File: src/rtl/sync_sweep_driver.sv
// rtl/sync_sweep_driver.sv - sweep initiator for the sync valid/ready call protocol
// Issues first..last to one callee, one call at a time, tracking sum and worst latency.
module sync_sweep_driver #(
  parameter int N       = 16,
  parameter int TIMEOUT = 1024
) (
  input  logic         clk,
  input  logic         nrst,
  input  logic         start,
  input  logic [N-1:0] first,
  input  logic [N-1:0] last,
  output logic         busy,
  output logic         done,
  output logic         err,
  output logic         req_valid,
  input  logic         req_ready,
  output logic [N-1:0] req_arg,
  input  logic         rsp_valid,
  output logic         rsp_ready,
  input  logic [N-1:0] rsp_data,
  output logic         res_valid,
  output logic [N-1:0] res_arg,
  output logic [N-1:0] res_data,
  output logic [N-1:0] sum,
  output logic [N-1:0] max_lat
);

  typedef enum logic [1:0] {S_IDLE, S_ISSUE, S_WAIT, S_DONE} state_t;

  // TIMEOUT is an int, so a 32-bit counter always reaches it
  localparam int CW = (N > 32) ? N : 32;
  localparam logic [CW-1:0] TO_LIMIT = CW'(TIMEOUT);

  state_t r_state;
  state_t w_next;

  logic [CW-1:0] r_cnt;
  logic [N-1:0]  r_last;
  logic [N-1:0]  r_req_arg;
  logic [N-1:0]  r_res_arg;
  logic [N-1:0]  r_res_data;
  logic [N-1:0]  r_sum;
  logic [N-1:0]  r_max_lat;
  logic          r_res_valid;
  logic          r_err;

  logic          w_timeout;
  logic          w_last_call;
  logic [N-1:0]  w_lat;

  assign w_timeout   = (r_cnt >= TO_LIMIT);
  assign w_last_call = (r_req_arg == r_last);
  assign w_lat       = (|(r_cnt >> N)) ? {N{1'b1}} : r_cnt[N-1:0];

  always_ff @(posedge clk) begin
    if (!nrst) begin
      r_state <= S_IDLE;
    end else begin
      r_state <= w_next;
    end
  end

  always_comb begin
    w_next = r_state;
    case (r_state)
      S_IDLE:  if (start) w_next = S_ISSUE;
      S_ISSUE: if (req_ready) w_next = S_WAIT;
      S_WAIT: begin
        // a response arriving on the timeout cycle still counts as a result
        if (rsp_valid) begin
          w_next = w_last_call ? S_DONE : S_ISSUE;
        end else if (w_timeout) begin
          w_next = S_DONE;
        end
      end
      S_DONE:  w_next = S_IDLE;
      default: w_next = S_IDLE;
    endcase
  end

  always_comb begin
    busy      = 1'b0;
    done      = 1'b0;
    req_valid = 1'b0;
    rsp_ready = 1'b0;
    case (r_state)
      S_ISSUE: begin
        busy      = 1'b1;
        req_valid = 1'b1;
      end
      S_WAIT: begin
        busy      = 1'b1;
        rsp_ready = 1'b1;
      end
      S_DONE: begin
        busy = 1'b1;
        done = 1'b1;
      end
      default: ;
    endcase
  end

  always_ff @(posedge clk) begin
    if (!nrst) begin
      r_cnt       <= '0;
      r_last      <= '0;
      r_req_arg   <= '0;
      r_res_arg   <= '0;
      r_res_data  <= '0;
      r_sum       <= '0;
      r_max_lat   <= '0;
      r_res_valid <= 1'b0;
      r_err       <= 1'b0;
    end else begin
      r_res_valid <= 1'b0;
      case (r_state)
        S_IDLE: begin
          if (start) begin
            r_last    <= last;
            r_req_arg <= first;
            r_sum     <= '0;
            r_max_lat <= '0;
            r_err     <= 1'b0;
          end
        end
        S_ISSUE: begin
          if (req_ready) r_cnt <= CW'(1);
        end
        S_WAIT: begin
          if (rsp_valid) begin
            r_res_valid <= 1'b1;
            r_res_arg   <= r_req_arg;
            r_res_data  <= rsp_data;
            r_sum       <= r_sum + rsp_data;
            r_max_lat   <= (w_lat > r_max_lat) ? w_lat : r_max_lat;
            if (!w_last_call) r_req_arg <= r_req_arg + N'(1);
          end else if (w_timeout) begin
            r_err <= 1'b1;
          end else begin
            r_cnt <= r_cnt + CW'(1);
          end
        end
        default: ;
      endcase
    end
  end

  assign err       = r_err;
  assign req_arg   = r_req_arg;
  assign res_valid = r_res_valid;
  assign res_arg   = r_res_arg;
  assign res_data  = r_res_data;
  assign sum       = r_sum;
  assign max_lat   = r_max_lat;

endmodule

File: config.mk
export PLATFORM = ihp-sg13g2
export DESIGN_NAME = sync_sweep_driver
export DESIGN_NICKNAME = d
export VERILOG_FILES = /design/src/rtl/sync_sweep_driver.sv
export SDC_FILE = /design/constraint.sdc
export NUM_CORES = 1
export LEC_CHECK = 0
export ABC_CLOCK_PERIOD_IN_PS = 2900
export BUFFER_PORTS_ARGS = -buffer_cell sg13g2_buf_4
export CORE_MARGIN = 20
export CORE_UTILIZATION = 30
export CTS_CLUSTER_SIZE = 8
export DETAILED_ROUTE_END_ITERATION = 8
export GPL_ROUTABILITY_DRIVEN = 0
export PLACE_DENSITY = 0.58
export SYNTH_ARGS = -nofsm -noshare
export SYNTH_HDL_FRONTEND = slang
export SYNTH_SLANG_ARGS = --single-unit
File: constraint.sdc
create_clock -name clk -period 2.9 [get_ports clk]
set_input_delay 0.145 -clock clk [delete_from_list [all_inputs] [get_ports clk]]
set_output_delay 0.145 -clock clk [all_outputs]
set_load 0.005 [all_outputs]
==> results of run 1 <==
==> flip-flops by register name, indices dropped and copies added (netlist names) <==
signal,count
err,1
max_lat,16
r_cnt,32
r_last,16
r_state,2
req_arg,16
res_arg,16
res_data,16
res_valid,1
sum,16
==> final timing paths <==
kind | from | end | slack, ns
min reg2reg | r_cnt[30] | r_cnt[30] | 0.28
max reg2reg | r_cnt[25] | max_lat[12] | 0.51
max | r_cnt[25] | max_lat[12] | 0.51
min | first[15] | req_arg[15] | 0.03
==> metrics by stage <==
stage	std cells	total power, mW	hold WS, ns
final	1196	5.45	0.0298
after global routing	1196	5.65	0.00318
after CTS	1196	5.49	0.00572
after detailed placement	1124	3.10	0.276
after global placement	1124	3.10	0.274
after floorplan	992	2.90	0.251
==> cell type report <==
type	instances	area [um^2]	share of cell area
inverters	44	240	0.0133
clock buffers	49	1500	0.0837
clock inverters	4	21.8	0.00121
repair buffers	217	2750	0.153
flip-flops and latches	132	6470	0.360
tie cells	132	958	0.0533
multi-input cells	618	6040	0.336
==> logic make-up (layout without fill, tap and decap cells) <==
family / Yosys count / count (layout) / synth area share
other: 1 / 132 / 0.000546
xor gates and xnor gates: 37 / 37 / 0.0404
AOI/OAI and AO/OA: 226 / 226 / 0.172
and+or+nand+nor: 339 / 339 / 0.220
muxes: 16 / 16 / 0.0218
DFF: 132 / 132 / 0.486
buffers and inverters: 110 / 314 / 0.0590
==> cells in the final DEF (no fill, tap or decap), types with 11 or more instances in the layout <==
master and count:
a21o_1 32, a21oi_1 98, a221oi_1 12, a22oi_1 26
and2_1 56, buf_1 60, buf_16 16, buf_4 138
buf_8 33, dfrbpq_1 132, dlygate4sd3_1 19, inv_1 48
mux2_1 16, nand2_1 106, nand2b_1 11, nand3_1 23
nand4_1 14, nor2_1 71, nor3_1 13, o21ai_1 57
tiehi 132, xnor2_1 31
==> where the power goes <==
group	switching [mW]	internal, mW
logic	0.243	0.226
clock network	0.714	1.64
registers	0.0650	2.56
==> critical path, cell delays in order, from the launching register on <==
cell	delay (ns)
dfrbpq_1	0.18
nor4_2	0.17
and4_1	0.32
buf_1	0.20
a21oi_1	0.12
or4_1	0.23
nor4_1	0.17
and4_1	0.19
a22oi_1	0.11
nand3_1	0.19
buf_1	0.21
nor2_1	0.07
a21o_1	0.11
==> routing by layer <==
layer,share of wire,track usage
Metal3,0.46,0.109
Metal4,0.0083,0
Metal5,0,0
Metal2,0.53,0.164
==> impl_results.md, run 1 <==
- Crit path DAT: 2.64 ns
- Die Y: 251 um
- Slew @ Worst Pin: 0.344 ns
- First-pass GRT wire length: 47.9 mm
- Final setup violation count: 0
- VDD IR max: 0.00941 V
- Starting DRT DRC Count: 243
- Fin crit share: 0.823
- Htree depth: 5
- Total negative setup slack: 0 ns
- RSZ-0062 raised after global routing: false
- Area share of the largest cell type after synthesis: 0.486
- Vias/cell: 5.45
- Share of cells above drive strength 1: 0.162
- P&R area growth vs syn: 35.2%
- Tap Count: 0
- Final wirelength: 31.0 mm
- IO buf count: 138
- Synthesis-stage register bit count: 132
- Post-route DRC: 0
- Critical Path End Type: flip-flop
- # hold bufs at CTS: 19
- Top post-synthesis cells by count: 132 x dfrbpq_1, 106 x nand2_1, 98 x a21oi_1, 71 x nor2_1, 57 x o21ai_1
- Worst r2r path cells: 12
- Total core area: 42900 um^2
- Main area contributors after synthesis: dfrbpq_1 49%, a21oi_1 6.7%, nand2_1 5.8%, o21ai_1 3.9%, nor2_1 3.9%
- Antenna Nets Post-Route: 0
- Fin nets: 1247
- Die area: 62800 um^2
- Initial Util: 0.310
- Top-count cell post-synth: dfrbpq_1
- CTS resizes: 0
- Clock-pin slew on the worst setup and hold paths: 0.02 ns
- Routed wire length per instance: 25.9 um
- Wl on Metal2: 16.5 mm
- Die X: 251 um
- Fill count: 2685
- CTS sink count: 132
- Post-DP HPWL: 24.2 mm
- Num CTS Buffers: 49
- Worst EP required: 3.15 ns
- Avg Synthesized Cell Area: 15.4 um^2
- Clock latency on the worst-skew pair: 0.37 ns
- Setup ws final: 0.513 ns
- Gr ovfl total: 0
- TritonCTS clock tree: built
- Ys Warns: 1
- Main synth FF type: dfrbpq_1
- Cells after Synth: 861
- Metal3 wire length: 14.3 mm
- Row count: 54
- Max-fanout violation count: 1
- Vias after detailed routing: 6519
- Final antenna diode count: 0
- Hold depth: 3
- Netlist Area Pre-Place: 13300 um^2
- All-layer global routing usage: 0.0666
- Peak Freq: 419 MHz
- Hold Violations, Final: 0
- Clock Path Buffers: 3
- Power Dens Cells: 303 nW/um^2
- Area after DPL: 16100 um^2
- Setup CP Type: flip-flop to flip-flop
- Dominant cell type by area after synthesis: dfrbpq_1
- Fin. max-slew vios: 0
- Pleak: 1660 nW
- Outcome: finished with violations
- Root Buffer: buf_8
- Seq/Total Area, Yosys: 0.486
- Dpl ws: 0.554 ns
- Final Util: 0.419
- Post-CTS setup buffer count: 0
- Initial antenna violation count: 0
- Min cycle time layout: 2.39 ns
- Final Skew: 0.00950 ns
- Crit start category: flip-flop
- Violated checks: max-fanout violations
- Hold Crit Class: input port to flip-flop
- Metal4 routed WL: 256 um
- Number of global-route vias before repair: 6875
- Maximum capacitance violations: 0
- Max_slew headroom: 0.863
- Crit path max fanout: 8
- Io pins: 139
- Post-route cell area: 18000 um^2
- Cell variety after synth: 32
- Largest net degree at the start of global routing: 17
- DRT Pass-1 Iters: 4
No activity file was read; power rests on OpenSTA's default activity.
==> run 2: changes to the inputs <==
--- a/config.mk
+++ b/config.mk
@@ -5,7 +5,7 @@
 export SDC_FILE = /design/constraint.sdc
 export NUM_CORES = 1
 export LEC_CHECK = 0
-export ABC_CLOCK_PERIOD_IN_PS = 2900
+export ABC_CLOCK_PERIOD_IN_PS = 2300
 export BUFFER_PORTS_ARGS = -buffer_cell sg13g2_buf_4
 export CORE_MARGIN = 20
 export CORE_UTILIZATION = 30
==> constraint.sdc (replaced) <==
create_clock -name clk -period 2.3 [get_ports clk]
set_input_delay 0.115 -clock clk [delete_from_list [all_inputs] [get_ports clk]]
set_output_delay 0.115 -clock clk [all_outputs]
set_load 0.005 [all_outputs]
==> run 2 against run 1 <==
  * The run still ends with max-fanout violations unresolved
  * Clock skew shrank 0.0012 ns
  * Global-route usage shrank 0.11 points
  * Hold slack worse by 0.011 ns
  * Power is 26% higher
  * Register-to-register slack lost 0.32 ns
  * Flip-flop and latch count unchanged
  * Clock power up 25%
  * Largest power group unchanged
  * Highest routed layer unchanged
==> impl_results.md, run 2 (synthesis gave the netlist of run 1 again) <==
- Critical Path End Type: flip-flop
- Die Y: 251 um (unchanged)
- Min cycle time layout: 2.11 ns (-0.280 ns)
- Most common cell after layout, fill and taps aside: buf_4
- Fin crit share: 0.916 (+0.0932)
- Clock latency on the worst-skew pair: 0.37 ns (about the same)
- Hold Crit Class: input port to flip-flop
- Final Skew: 0.00832 ns (-0.00118 ns)
- Maximum capacitance violations: 0 (unchanged)
- Total negative setup slack: 0 ns (unchanged)
- Fin. max-slew vios: 0 (unchanged)
- Number of global-route vias before repair: 6937 (+0.90%)
- Largest net degree at the start of global routing: 17 (unchanged)
- Area after DPL: 16200 um^2 (+0.58%)
- GR Util Metal3: 0.111 (+0.00208)
- Hold Violations, Final: 0 (unchanged)
- Violated checks: max-fanout violations
- Max-fanout violation count: 1 (unchanged)
- Max_slew headroom: 0.889 (+0.0263)
- Outcome: finished with violations
- All-layer global routing usage: 0.0655 (-0.00112)
- Die X: 251 um (unchanged)
- Final Util: 0.427 (+0.00846)
- Placed cell count: 1133 (+0.80%)
- Routed wire length per instance: 25.0 um (-3.7%)
- Post-route cell area: 18300 um^2 (+2.0%)
- Worst-path cell chain: nor4_2 > and4_1 > buf_2 > buf_1 > a21o_1 > and2_1 > a221oi_1 > and2_1 > o21ai_1 > a21oi_1 > a21o_2 > buf_8 > a21o_1
- P&R area growth vs syn: 37.9%
- P_sw: 1.26 mW (+24%)
- Io pins: 139 (unchanged)
- Top reg by flops: r_cnt
- Clock-pin slew on the worst setup and hold paths: 0.02 ns (about the same)
- Antenna Nets Post-Route: 0 (unchanged)
- Global-route track usage on Metal2: 0.156 (-0.00775)
- DRT Pass-1 Iters: 4 (unchanged)
- Crit path max fanout: 8 (unchanged)
- Clk pwr share: 0.428 (-0.004)
- Dpl ws: 0.110 ns (-0.444 ns)
- Internal power: 5.60 mW (+27%)
- Slowest stage cell, crit path: and4_1
- Tap Count: 0 (unchanged)
- Peak Freq: 474 MHz (+13%)
- Switch share: 0.184 (-0.00350)
- Final Non-Filler Cells: 1222 (+2.2%)
- Final wirelength: 30.5 mm (-1.6%)
- Power Dens Cells: 374 nW/um^2 (+24%)
- Row count: 54 (unchanged)
- Fin nets: 1273 (+2.1%)
- Worst EP required: 2.55 ns (-0.60 ns)
- Vias/cell: 5.39 (-1.1%)
- Metal4 GRT Util: 0 (unchanged)
- IO buf count: 138 (unchanged)
- Setup ws final: 0.192 ns (-0.320 ns)
- Crit path DAT: 2.36 ns (-0.28 ns)
- Slew @ Worst Pin: 0.278 ns (-0.0660 ns)
- Critical Path Max Stage Delay: 0.22 ns (-0.10 ns)
- CTS sink count: 132 (unchanged)
- RSZ-0062 raised after global routing: false
- Post-route DRC: 0 (unchanged)
- Power Total: 6.87 mW (+26%)
- Starting DRT DRC Count: 277 (+14%)
- Max FFs per register: 32 (unchanged)
- Htree depth: 5 (unchanged)
- Final setup violation count: 0 (unchanged)
- Num CTS Buffers: 49 (unchanged)
- Commonest cells after routing, fill and taps aside: 139 x buf_4, 132 x dfrbpq_1, 132 x tiehi
- Share of cells above drive strength 1: 0.167 (+0.00473)
- Final antenna diode count: 0 (unchanged)
- Logic pwr share: 0.091 (+0.005)
- Most Crowded Layer GR: Metal2
- VDD IR max: 0.00944 V (+0.31%)
- Min Hold Slack: 0.0186 ns (-0.0112 ns)
- Crit start category: flip-flop
- Gr ovfl total: 0 (unchanged)
- Setup CP Type: flip-flop to flip-flop
- Die area: 62800 um^2 (unchanged)
- TritonCTS clock tree: built
- Clock Path Buffers: 3 (unchanged)
- Initial Util: 0.310 (unchanged)
- First-pass GRT wire length: 47.5 mm (-0.71%)
- Post-DP HPWL: 24.1 mm (-0.57%)
- Root Buffer: buf_8
- Pleak: 1650 nW (-0.62%)
- Vias after detailed routing: 6586 (+1.0%)
- Sequential share of power: 0.481 (about the same)
- Initial antenna violation count: 0 (unchanged)
- Total core area: 42900 um^2 (unchanged)
run 2: final timing paths:
check                               start    endpoint  slack, ns  depth (start not counted)
worst max-delay path            r_cnt[24]  max_lat[8]       0.19                         13
worst min-delay path            rsp_valid  r_state[1]       0.02                          4
worst max register to register  r_cnt[24]  max_lat[8]       0.19                         13
worst min register to register  r_cnt[24]   r_cnt[24]       0.28                          1
run 2: worst max-delay path: cells and delay by family, from the launching register on:
family          cells  cell delay, ns
compound gates      6            0.83
simple gates        4            0.59
buf+inv             3            0.39
flops               1            0.18
run 2: final cells by class:
class	count	area (um^2)
clock buffers	49	1500
inverters	44	240
repair buffers	243	3110
fillers	2644	24600
flip-flops and latches	132	6470
tie cells	132	958
multi-input cells	618	6040
clock inverters	4	21.8
run 2: repair_timing:
item                                    in CTS  in global routing
setup buffers                                0                  2
endpoints found under the hold margin       34                  1
resized for setup                            0                  4
endpoints found under the setup margin       0                 15
hold buffers                                33                  1
run 2: metal layers:
metal,wire length (um),part of all wire
Metal3,14200,0.46
Metal5,0,0
Metal2,16100,0.53
Metal4,282,0.0092
run 2: power by group through the flow:
stage	Combinational (mW)	Clock, mW	Sequential, mW
final	0.623	2.94	3.30
after floorplan	0.361	0	3.29
after global placement	0.584	0	3.33
after CTS	0.627	2.98	3.31
after detailed placement	0.588	0	3.33
after global routing	0.697	3.09	3.32
==> run 3: changes to the inputs <==
--- a/config.mk
+++ b/config.mk
@@ -13,6 +13,8 @@
 export DETAILED_ROUTE_END_ITERATION = 8
 export GPL_ROUTABILITY_DRIVEN = 0
 export PLACE_DENSITY = 0.58
+export RECOVER_POWER = 25
+export SLEW_MARGIN = 20
 export SYNTH_ARGS = -nofsm -noshare
 export SYNTH_HDL_FRONTEND = slang
 export SYNTH_SLANG_ARGS = --single-unit
==> run 3 against run 2 <==
  * The run still ends with max-fanout violations unresolved
  * Final area shrank 0.20%
  * Sequential share of layout area is 0.070 points higher
  * Global-route usage unchanged
  * Clock-buffer cell count is the same
  * Critical path type unchanged
  * Critical endpoint unchanged
==> impl_results.md, run 3 (synthesis gave the netlist of run 1 again) <==
- Outcome: finished with violations
- Violated checks: max-fanout violations
- All-layer global routing usage: 0.0655 (unchanged)
- Critical Path End Type: flip-flop
- Clk pwr share: 0.429 (about the same)
- Htree depth: 5 (unchanged)
- Dpl ws: 0.110 ns (unchanged)
- Clock latency on the worst-skew pair: 0.37 ns (about the same)
- Clock-pin slew on the worst setup and hold paths: 0.02 ns (about the same)
- Switch share: 0.184 (about the same)
- Root Buffer: buf_8
- TritonCTS clock tree: built
- Fin crit share: 0.916 (about the same)
- Metal4 routed WL: 310 um (+9.9%)
- Sequential share of power: 0.481 (about the same)
- Critical Path Max Stage Delay: 0.22 ns (about the same)
- Tap Count: 0 (unchanged)
- Hold Crit Class: input port to flip-flop
- Wl on Metal2: 16.1 mm (+0.34%)
- DRT Pass-1 Iters: 4 (unchanged)
- Vias after detailed routing: 6629 (+0.65%)
- Die X: 251 um (unchanged)
- CTS sink count: 132 (unchanged)
- Max_slew headroom: 0.890 (+0.00113)
- Crit start category: flip-flop
- Min cycle time layout: 2.11 ns (-0.000950 ns)
- CP bufs+invs: 3 (unchanged)
- Peak Freq: 475 MHz (about the same)
- Fin. max-slew vios: 0 (unchanged)
- Clock Path Buffers: 3 (unchanged)
- Number of global-route vias before repair: 6937 (unchanged)
- Setup ws final: 0.193 ns (+0.000950 ns)
- Io pins: 139 (unchanged)
- Max-fanout violation count: 1 (unchanged)
- VDD IR max: 0.00943 V (-0.10%)
- Min Hold Slack: 0.0151 ns (-0.00343 ns)
- Antenna Nets Post-Route: 0 (unchanged)
- Slowest stage cell, crit path: and4_1
- Commonest cells after routing, fill and taps aside: 132 x dfrbpq_1, 132 x tiehi, 106 x nand2_1
- Share of cells above drive strength 1: 0.123 (-0.0442)
- Top reg by flops: r_cnt
- First-pass GRT wire length: 47.5 mm (unchanged)
- Die Y: 251 um (unchanged)
- Fill count: 2647 (+0.11%)
- Num CTS Buffers: 49 (unchanged)
- P&R area growth vs syn: 37.7%
- Final Util: 0.426 (-0.000845)
- Slew @ Worst Pin: 0.275 ns (-0.00283 ns)
- Maximum capacitance violations: 0 (unchanged)
- Power Total: 6.86 mW (about the same)
- Logic pwr share: 0.090 (about the same)
- RSZ-0062 raised after global routing: false
- Starting DRT DRC Count: 296 (+6.9%)
- Final wirelength: 30.6 mm (+0.22%)
- Fin nets: 1273 (unchanged)
- Final Skew: 0.00781 ns (-0.000510 ns)
- Metal3 wire length: 14.2 mm (-0.11%)
- Crit path max fanout: 8 (unchanged)
- Largest net degree at the start of global routing: 17 (unchanged)
- Power Dens Cells: 375 nW/um^2 (+0.12%)
- Internal power: 5.59 mW (about the same)
- Hold Violations, Final: 0 (unchanged)
- Post-DP HPWL: 24.1 mm (unchanged)
- Total negative setup slack: 0 ns (unchanged)
- IO buf count: 138 (unchanged)
- Final setup violation count: 0 (unchanged)
- Vias/cell: 5.42 (+0.65%)
- Routed wire length per instance: 25.0 um (+0.22%)
- Top layer used by detailed routing: Metal4
- Row count: 54 (unchanged)
- Reg area: 6470 um^2 (unchanged)
- Total core area: 42900 um^2 (unchanged)
- Setup CP Type: flip-flop to flip-flop
- Multi-input logic area: 6040 um^2 (unchanged)
- Worst EP required: 2.55 ns (about the same)
- Post-route DRC: 0 (unchanged)
- Final antenna diode count: 0 (unchanged)
- Dominant delay contributor by cell family on the critical path: compound AO/OA/AOI/OAI gates
- Initial Util: 0.310 (unchanged)
- Max FFs per register: 32 (unchanged)
- Gr ovfl total: 0 (unchanged)
- Pleak: 1650 nW (-0.48%)
- Worst-path cell chain: nor4_2 > and4_1 > buf_2 > buf_1 > a21o_1 > and2_1 > a221oi_1 > and2_1 > o21ai_1 > a21oi_1 > a21o_2 > buf_8 > a21o_1
- Die area: 62800 um^2 (unchanged)
- P_sw: 1.26 mW (about the same)
- Crit path DAT: 2.36 ns (about the same)
- Initial antenna violation count: 0 (unchanged)
-- run 3: cell types whose count changed in the layout (fill, tap and decap cells not counted) --
cell / delta
buf_4: -54
dlygate4sd2_1: +49
buf_1: +5
-- run 3: per-layer routing --
| layer | GRT usage | vias up |
|---|---|---|
| Metal4 | 0 | 0 |
| Metal1 | - | 3635 |
| Metal3 | 0.111 | 66 |
| Metal2 | 0.156 | 2928 |
| Metal5 | 0 | - |
-- run 3: worst min-delay path, cell delays in order --
cell     delay [ns]
buf_4          0.08
o21ai_1        0.06
nand2_1        0.04
a21oi_1        0.05
-- run 3: final timing paths --
check                           slack, ns          to  cells past startpoint  startpoint
worst max-delay path                 0.19  max_lat[8]                     13   r_cnt[24]
worst min-delay path                 0.02  r_state[1]                      4   rsp_valid
worst max register to register       0.19  max_lat[8]                     13   r_cnt[24]
worst min register to register       0.28   r_cnt[24]                      1   r_cnt[24]
-- run 3: repair_timing --
item | 4_1_cts | 5_1_grt
hold buffers | 33 | 1
gates resized for setup | 0 | 4
setup buffers | 0 | 2
endpoints found under the hold margin | 34 | 1
endpoints found under the setup margin | 0 | 15
-- run 3: power by group through the flow --
stage | Combinational [mW] | Sequential (mW) | Clock [mW]
final | 0.619 | 3.30 | 2.94
after CTS | 0.627 | 3.31 | 2.98
after detailed placement | 0.588 | 3.33 | 0
after global routing | 0.692 | 3.32 | 3.09
after global placement | 0.584 | 3.33 | 0
after floorplan | 0.361 | 3.29 | 0
-- run 3: layout make-up --
cell class,count,area share
timing repair buffer,243,0.168
tie,132,0.0523
multi-input combinational,618,0.330
clock buffer,49,0.0822
clock inverter,4,0.00119
inverter,44,0.0131
sequential,132,0.353
-- run 3: per-stage QoR --
step,cells,cell area [um^2]
after floorplan,992,14200
after CTS,1219,18300
after detailed placement,1133,16200
after global placement,1133,16200
after global routing,1222,18300
final,1222,18300
